$ cat src/rtl/status_blink_coder.sv
// Blink-code override source: repeats a 1-7 pulse status code as ON/OFF pulses
// followed by a dark gap, with a single-entry pending slot for the next code.
module status_blink_coder #(
  parameter int TICK_DIV  = 50000,
  parameter int ON_TICKS  = 250,
  parameter int OFF_TICKS = 250,
  parameter int GAP_TICKS = 1000
) (
  input  logic       clk,
  input  logic       nreset,
  input  logic       code_valid,
  input  logic [2:0] code,
  output logic       code_ready,
  input  logic       clear,
  output logic       busy,
  output logic       led_override_en,
  output logic [1:0] led_override
);

  localparam int MAX_ON_OFF = (ON_TICKS > OFF_TICKS) ? ON_TICKS : OFF_TICKS;
  localparam int MAX_TICKS  = (MAX_ON_OFF > GAP_TICKS) ? MAX_ON_OFF : GAP_TICKS;
  localparam int PW = $clog2(TICK_DIV + 1);
  localparam int TW = $clog2(MAX_TICKS + 1);

  typedef enum logic [1:0] {
    IDLE      = 2'd0,
    PULSE_ON  = 2'd1,
    PULSE_OFF = 2'd2,
    GAP       = 2'd3
  } state_t;

  state_t        state_r, state_nxt_s;
  logic [PW-1:0] presc_r, presc_nxt_s;
  logic [TW-1:0] tick_cnt_r, tick_cnt_nxt_s;
  logic [2:0]    pulse_cnt_r, pulse_cnt_nxt_s;
  logic [2:0]    active_code_r, active_code_nxt_s;
  logic          pend_valid_r, pend_valid_nxt_s;
  logic [2:0]    pend_code_r, pend_code_nxt_s;
  logic          busy_r, busy_nxt_s;
  logic          en_r, en_nxt_s;
  logic [1:0]    led_r, led_nxt_s;

  logic tick_s, accept_s, enter_s;
  logic on_done_s, off_done_s, gap_done_s;

  assign tick_s     = (presc_r == PW'(TICK_DIV - 1));
  assign code_ready = !clear && ((state_r == IDLE) || !pend_valid_r);
  assign accept_s   = code_valid && code_ready;
  assign on_done_s  = tick_s && (tick_cnt_r == TW'(ON_TICKS - 1));
  assign off_done_s = tick_s && (tick_cnt_r == TW'(OFF_TICKS - 1));
  assign gap_done_s = tick_s && (tick_cnt_r == TW'(GAP_TICKS - 1));

  assign busy            = busy_r;
  assign led_override_en = en_r;
  assign led_override    = led_r;

  // State register, timing counters, code storage and registered outputs
  always_ff @(posedge clk or negedge nreset) begin
    if (!nreset) begin
      state_r       <= IDLE;
      presc_r       <= '0;
      tick_cnt_r    <= '0;
      pulse_cnt_r   <= 3'd0;
      active_code_r <= 3'd0;
      pend_valid_r  <= 1'b0;
      pend_code_r   <= 3'd0;
      busy_r        <= 1'b0;
      en_r          <= 1'b0;
      led_r         <= 2'b00;
    end else begin
      state_r       <= state_nxt_s;
      presc_r       <= presc_nxt_s;
      tick_cnt_r    <= tick_cnt_nxt_s;
      pulse_cnt_r   <= pulse_cnt_nxt_s;
      active_code_r <= active_code_nxt_s;
      pend_valid_r  <= pend_valid_nxt_s;
      pend_code_r   <= pend_code_nxt_s;
      busy_r        <= busy_nxt_s;
      en_r          <= en_nxt_s;
      led_r         <= led_nxt_s;
    end
  end

  // Next-state, code bookkeeping and counter updates
  always_comb begin
    state_nxt_s       = state_r;
    pulse_cnt_nxt_s   = pulse_cnt_r;
    active_code_nxt_s = active_code_r;
    pend_valid_nxt_s  = pend_valid_r;
    pend_code_nxt_s   = pend_code_r;
    enter_s           = 1'b0;

    if (clear) begin
      state_nxt_s       = IDLE;
      pulse_cnt_nxt_s   = 3'd0;
      active_code_nxt_s = 3'd0;
      pend_valid_nxt_s  = 1'b0;
      pend_code_nxt_s   = 3'd0;
      enter_s           = 1'b1;
    end else begin
      case (state_r)
        IDLE: begin
          if (accept_s && (code != 3'd0)) begin
            state_nxt_s       = PULSE_ON;
            pulse_cnt_nxt_s   = code;
            active_code_nxt_s = code;
            enter_s           = 1'b1;
          end else begin
            state_nxt_s = IDLE;
          end
        end
        PULSE_ON: begin
          if (on_done_s) begin
            enter_s = 1'b1;
            if (pulse_cnt_r == 3'd1) begin
              state_nxt_s = GAP;
            end else begin
              pulse_cnt_nxt_s = pulse_cnt_r - 3'd1;
              state_nxt_s     = PULSE_OFF;
            end
          end else begin
            state_nxt_s = PULSE_ON;
          end
        end
        PULSE_OFF: begin
          if (off_done_s) begin
            state_nxt_s = PULSE_ON;
            enter_s     = 1'b1;
          end else begin
            state_nxt_s = PULSE_OFF;
          end
        end
        GAP: begin
          if (gap_done_s) begin
            enter_s = 1'b1;
            if (pend_valid_r) begin
              pend_valid_nxt_s = 1'b0;
              if (pend_code_r == 3'd0) begin
                state_nxt_s     = IDLE;
                pulse_cnt_nxt_s = 3'd0;
              end else begin
                state_nxt_s       = PULSE_ON;
                active_code_nxt_s = pend_code_r;
                pulse_cnt_nxt_s   = pend_code_r;
              end
            end else begin
              state_nxt_s     = PULSE_ON;
              pulse_cnt_nxt_s = active_code_r;
            end
          end else begin
            state_nxt_s = GAP;
          end
        end
        default: begin
          state_nxt_s = IDLE;
          enter_s     = 1'b1;
        end
      endcase

      // Ready is only high here when the slot is empty, so this never overwrites
      if (accept_s && (state_r != IDLE)) begin
        pend_valid_nxt_s = 1'b1;
        pend_code_nxt_s  = code;
      end else begin
        pend_code_nxt_s = pend_code_nxt_s;
      end
    end

    if (enter_s || (state_r == IDLE) || tick_s) begin
      presc_nxt_s = '0;
    end else begin
      presc_nxt_s = presc_r + PW'(1);
    end

    if (enter_s || (state_r == IDLE)) begin
      tick_cnt_nxt_s = '0;
    end else if (tick_s) begin
      tick_cnt_nxt_s = tick_cnt_r + TW'(1);
    end else begin
      tick_cnt_nxt_s = tick_cnt_r;
    end
  end

  // Outputs decoded from next state so they move on the same edge as the state
  always_comb begin
    busy_nxt_s = (state_nxt_s != IDLE);
    en_nxt_s   = (state_nxt_s != IDLE);
    if (state_nxt_s == PULSE_ON) begin
      led_nxt_s = 2'b11;
    end else begin
      led_nxt_s = 2'b00;
    end
  end

endmodule

$ cat config.mk
export PLATFORM = ihp-sg13g2
export DESIGN_NAME = status_blink_coder
export DESIGN_NICKNAME = d
export VERILOG_FILES = /design/src/rtl/status_blink_coder.sv
export SDC_FILE = /design/constraint.sdc
export NUM_CORES = 1
export LEC_CHECK = 0
export ABC_AREA = 1
export BUFFER_PORTS_ARGS = -buffer_cell sg13g2_buf_1
export CORE_MARGIN = 22
export CORE_UTILIZATION = 56
export CTS_BUF_LIST = sg13g2_buf_8
export CTS_CLUSTER_DIAMETER = 120
export DETAILED_ROUTE_END_ITERATION = 12
export GPL_ROUTABILITY_DRIVEN = 0
export PLACE_DENSITY = 0.91
export SETUP_SLACK_MARGIN = 0.3
export SLEW_MARGIN = 20
export SYNTH_ARGS = -nofsm -noshare
export SYNTH_HDL_FRONTEND = slang
export SYNTH_SLANG_ARGS = --single-unit
$ cat constraint.sdc
create_clock -name clk -period 1.5 [get_ports clk]
set_clock_uncertainty 0.15 [all_clocks]
set_input_delay 0.225 -clock clk [delete_from_list [all_inputs] [get_ports clk]]
set_output_delay 0.225 -clock clk [all_outputs]
set_load 0.02 [all_outputs]
==> report_table.html <==
<table>
<tr><th>Metric</th><th>Value</th></tr>
<tr><th colspan="2">Status</th></tr>
<tr><td>Run status</td><td>finished, violations left</td></tr>
<tr><td>Violated checks</td><td>setup timing</td></tr>
<tr><th colspan="2">CTS</th></tr>
<tr><td>Total clock buffers created by CTS</td><td>9</td></tr>
<tr><td>CTS tree</td><td>built</td></tr>
<tr><td>Number of H-tree branching levels</td><td>3</td></tr>
<tr><td>Clock insertion delay at the later pin of the skew report</td><td>0.18 ns</td></tr>
<tr><td>Max Root-Sink Buffers</td><td>2</td></tr>
<tr><td>Hold buffer count at cts</td><td>0</td></tr>
<tr><td>Clock-pin slew of the registers on the worst-case setup and hold paths</td><td>approximately 0.030 ns</td></tr>
<tr><td>Clock Tree Root</td><td>buf_8</td></tr>
<tr><td>Clock sink total</td><td>40</td></tr>
<tr><th colspan="2">Synth</th></tr>
<tr><td>Synth Warn #</td><td>1</td></tr>
<tr><td>Synthesized netlist cell count</td><td>between 200 and 300</td></tr>
<tr><td>Post-Syn Nets</td><td>289</td></tr>
<tr><td>Cell with the most instances after synthesis</td><td>inv_1</td></tr>
<tr><td>Area share of the largest cell type after synthesis</td><td>0.498</td></tr>
<tr><td>Prevailing post-synth register cell</td><td>dfrbpq_1</td></tr>
<tr><td>Number of synthesized register bits</td><td>40</td></tr>
<tr><td>Cell accounting for the most synthesized area</td><td>dfrbpq_1</td></tr>
<tr><td>Commonest cells in the netlist</td><td>inv_1 (45), nor2_1 (43), dfrbpq_1 (40)</td></tr>
<tr><td>Synth unique cells</td><td>23</td></tr>
<tr><td>Netlist area before placement</td><td>just under 4000 um^2</td></tr>
<tr><td>Top post-synthesis cells by area</td><td>dfrbpq_1 (50%), nor2_1 (7.9%), nor3_1 (7.4%)</td></tr>
<tr><td>Portion of the post-synthesis area used by sequential elements</td><td>0.498</td></tr>
<tr><td>Synth Area per Inst</td><td>roughly 14 um^2</td></tr>
<tr><th colspan="2">STA</th></tr>
<tr><td>Relative slew slack</td><td>0.899</td></tr>
<tr><td>Max-slew violation count</td><td>0</td></tr>
<tr><td>Endpoints failing hold</td><td>0</td></tr>
<tr><td>Number of max-fanout violations in the final report</td><td>0</td></tr>
<tr><td>Ratio of final minimum period to clock period</td><td>1.11</td></tr>
<tr><td>Min cycle time layout</td><td>~1.7 ns</td></tr>
<tr><td>Final setup violation count</td><td>36</td></tr>
<tr><td>Final worst-path setup slack</td><td>-0.167 ns</td></tr>
<tr><td>Max Clock Freq</td><td>approximately 600 MHz</td></tr>
<tr><td>Unrepaired setup endpoints after global routing</td><td>true</td></tr>
<tr><td>Transition at the pin with the smallest max-transition slack</td><td>roughly 0.25 ns</td></tr>
<tr><th colspan="2">Layout</th></tr>
<tr><td>Number of antenna diodes</td><td>0</td></tr>
<tr><td>Fraction of layout cells with a size suffix above 1</td><td>0.301</td></tr>
<tr><td>Layout Cell Area excl Fill</td><td>a little over 5000 um^2</td></tr>
<tr><td>Number of nets at the end of the flow</td><td>377</td></tr>
<tr><td>Final Core Density</td><td>0.784</td></tr>
<tr><td>Area added between synthesis and finish</td><td>32.1%</td></tr>
<tr><td>Post-layout instance count excluding filler cells</td><td>between 300 and 400</td></tr>
<tr><td>Fill cells</td><td>about 260</td></tr>
<tr><th colspan="2">Global routing</th></tr>
<tr><td>Global Route Usage Sum</td><td>0.0758</td></tr>
<tr><td>Pin count of the biggest net entering global routing</td><td>9</td></tr>
<tr><td>GRT Residual Overflow</td><td>0</td></tr>
<tr><td>Wire length of the first global-routing pass</td><td>between 10000 and 15000 um</td></tr>
<tr><td>Initial antenna violation count</td><td>0</td></tr>
<tr><td>Vias in the first global route</td><td>approximately 2100</td></tr>
<tr><th colspan="2">Floorplanning</th></tr>
<tr><td>Tap Count</td><td>0</td></tr>
<tr><td>Placeable core region</td><td>between 6000 and 7000 um^2</td></tr>
<tr><td>Area of the die</td><td>16300 um^2</td></tr>
<tr><td>Number of I/O pins</td><td>12</td></tr>
<tr><td>Die width</td><td>128 um</td></tr>
<tr><td>Std cell rows</td><td>21</td></tr>
<tr><td>Initial core utilization</td><td>0.593</td></tr>
<tr><td>Die Span Y</td><td>between 100 and 150 um</td></tr>
<tr><th colspan="2">Min path</th></tr>
<tr><td>Type of the tightest min-delay check</td><td>in2reg</td></tr>
<tr><th colspan="2">Setup path</th></tr>
<tr><td>Sort of element at the end of the critical path</td><td>flop</td></tr>
<tr><td>Critical path class</td><td>reg2reg</td></tr>
<tr><td>Crit path DAT</td><td>1.57 ns</td></tr>
<tr><td>CP Data Required Time</td><td>~1.4 ns</td></tr>
<tr><td>Maximum fanout along the worst path</td><td>3</td></tr>
<tr><td>Type of element launching the critical path</td><td>flop</td></tr>
<tr><th colspan="2">Route</th></tr>
<tr><td>Number of remaining DRC errors</td><td>0</td></tr>
<tr><td>Detail-routed via count per cell</td><td>around 6.5</td></tr>
<tr><td>Number of search-and-repair iterations in the first detailed-routing pass</td><td>4</td></tr>
<tr><td>Initial detailed-routing violation count</td><td>roughly 230</td></tr>
<tr><td>Sum of Metal3 wire segment lengths after detailed routing</td><td>around 3400 um</td></tr>
<tr><td>Wire length per cell</td><td>between 20 and 30 um</td></tr>
<tr><td>Vias</td><td>approximately 2400</td></tr>
<tr><td>Total routed wirelength</td><td>roughly 9700 um</td></tr>
<tr><td>Routed length on Metal4</td><td>1410 um</td></tr>
<tr><td>Remaining antenna violation count after routing</td><td>0</td></tr>
<tr><td>Total routed wire length on the Metal2 layer</td><td>about 5000 um</td></tr>
<tr><th colspan="2">Place</th></tr>
<tr><td>Placement Cell Area</td><td>around 4300 um^2</td></tr>
<tr><td>Count of input and output buffers</td><td>11</td></tr>
<tr><td>Placed instance count</td><td>314</td></tr>
<tr><td>Worst slack at placement</td><td>-0.0754 ns</td></tr>
<tr><td>Detailed-placement wirelength estimate</td><td>5320 um</td></tr>
<tr><th colspan="2">Power</th></tr>
<tr><td>Peak VDD IR</td><td>a little over 5 mV</td></tr>
<tr><td>Power Dens Cells</td><td>approximately 460 nW/um^2</td></tr>
<tr><td>Total leakage power</td><td>between 100 and 150 nW</td></tr>
<tr><th colspan="2">Run</th></tr>
<tr><td>Max-cap check violation count</td><td>0</td></tr>
</table>
[kinds of logic (layout without fill, tap and decap cells)]
family,count (synthesis),in the layout,synth area share
buffers and inverters,49,139,0.0697
AOI/OAI and AO/OA,29,29,0.0692
and+or+nand+nor,160,160,0.348
DFF,40,40,0.498
xor gates and xnor gates,4,4,0.0148
[through the flow]
| step | total power [mW] | hold WS (ns) | setup TNS (ns) |
|---|---|---|---|
| 2_1_floorplan | 1.57 | 0.0975 | -0.00599 |
| 3_3_place_gp | 1.61 | 0.105 | 0 |
| 3_5_place_dp | 1.62 | 0.110 | -0.669 |
| 4_1_cts | 2.35 | 0.109 | 0 |
| 5_1_grt | 2.43 | 0.118 | -5.54 |
| 6_report | 2.37 | 0.121 | -3.03 |
[cell type report]
type	count	area, um^2	area share
multi-input combinational	193	2040	0.392
inverter	45	263	0.0506
timing repair buffer	81	679	0.131
sequential	40	1980	0.382
clock inverter	4	21.8	0.00419
clock buffer	9	212	0.0409
[worst paths after layout]
kind | from | slack (ns) | end | cells after the start
worst max-delay path | presc_r[12] | -0.17 | led_override_en | 12
worst min-delay path | code[1] | 0.12 | pend_code_r[1] | 3
worst max register to register | presc_r[12] | -0.17 | led_override_en | 12
worst min register to register | active_code_r[0] | 0.15 | active_code_r[0] | 2
max in group asynchronous | nreset | 0.63 | presc_r[7] | 3
min in group asynchronous | nreset | 0.26 | tick_cnt_r[5] | 1
[what timing repair did]
| action | CTS | global route |
|---|---|---|
| setup buffers | 24 | 21 |
| pin swaps | 21 | 22 |
| resized for setup | 29 | 34 |
| setup endpoints to repair | 37 | 40 |
[layer usage]
metal,up-vias,part of all wire,GRT usage
Metal2,1103,0.50,0.217
Metal5,-,0.0032,0
Metal1,1144,-,-
Metal4,2,0.14,0.00614
Metal3,184,0.35,0.0969
[sequential cells by signal, summed over array words and instances, names as in the netlist]
signal	cells
active_code_r	3
led_override	1
led_override_en	1
pend_code_r	3
pend_valid_r	1
presc_r	16
pulse_cnt_r	3
state_r	2
tick_cnt_r	10
[power by group]
part           switching (mW)  internal (mW)  total [mW]
logic                  0.0889         0.0493       0.138
registers              0.0119           1.48        1.49
clock network           0.292          0.448       0.740
[placed cells by master, fill, tap and decap left out, drive strengths merged, types with 4 or more instances in the layout]
| cell type | netlist | final |
|---|---|---|
| buf | 4 | 90 |
| nor2 | 44 | 44 |
| a21oi | 14 | 14 |
| dfrbpq | 40 | 40 |
| nand3 | 19 | 19 |
| o21ai | 12 | 12 |
| nor3 | 35 | 35 |
| nand2b | 4 | 4 |
| nand4 | 9 | 9 |
| inv | 45 | 49 |
| nor4 | 4 | 4 |
| nand2 | 39 | 39 |
[worst max-delay path, cell delays in order (launching register included)]
cell,delay [ns]
dfrbpq_2,0.19
inv_4,0.03
nand4_1,0.11
buf_2,0.12
buf_1,0.08
nor3_2,0.09
nand3_1,0.11
inv_1,0.07
nand4_1,0.21
nand2_1,0.11
nand3_1,0.14
buf_1,0.10
nand2_1,0.04
(Power assumes the default switching activity.)
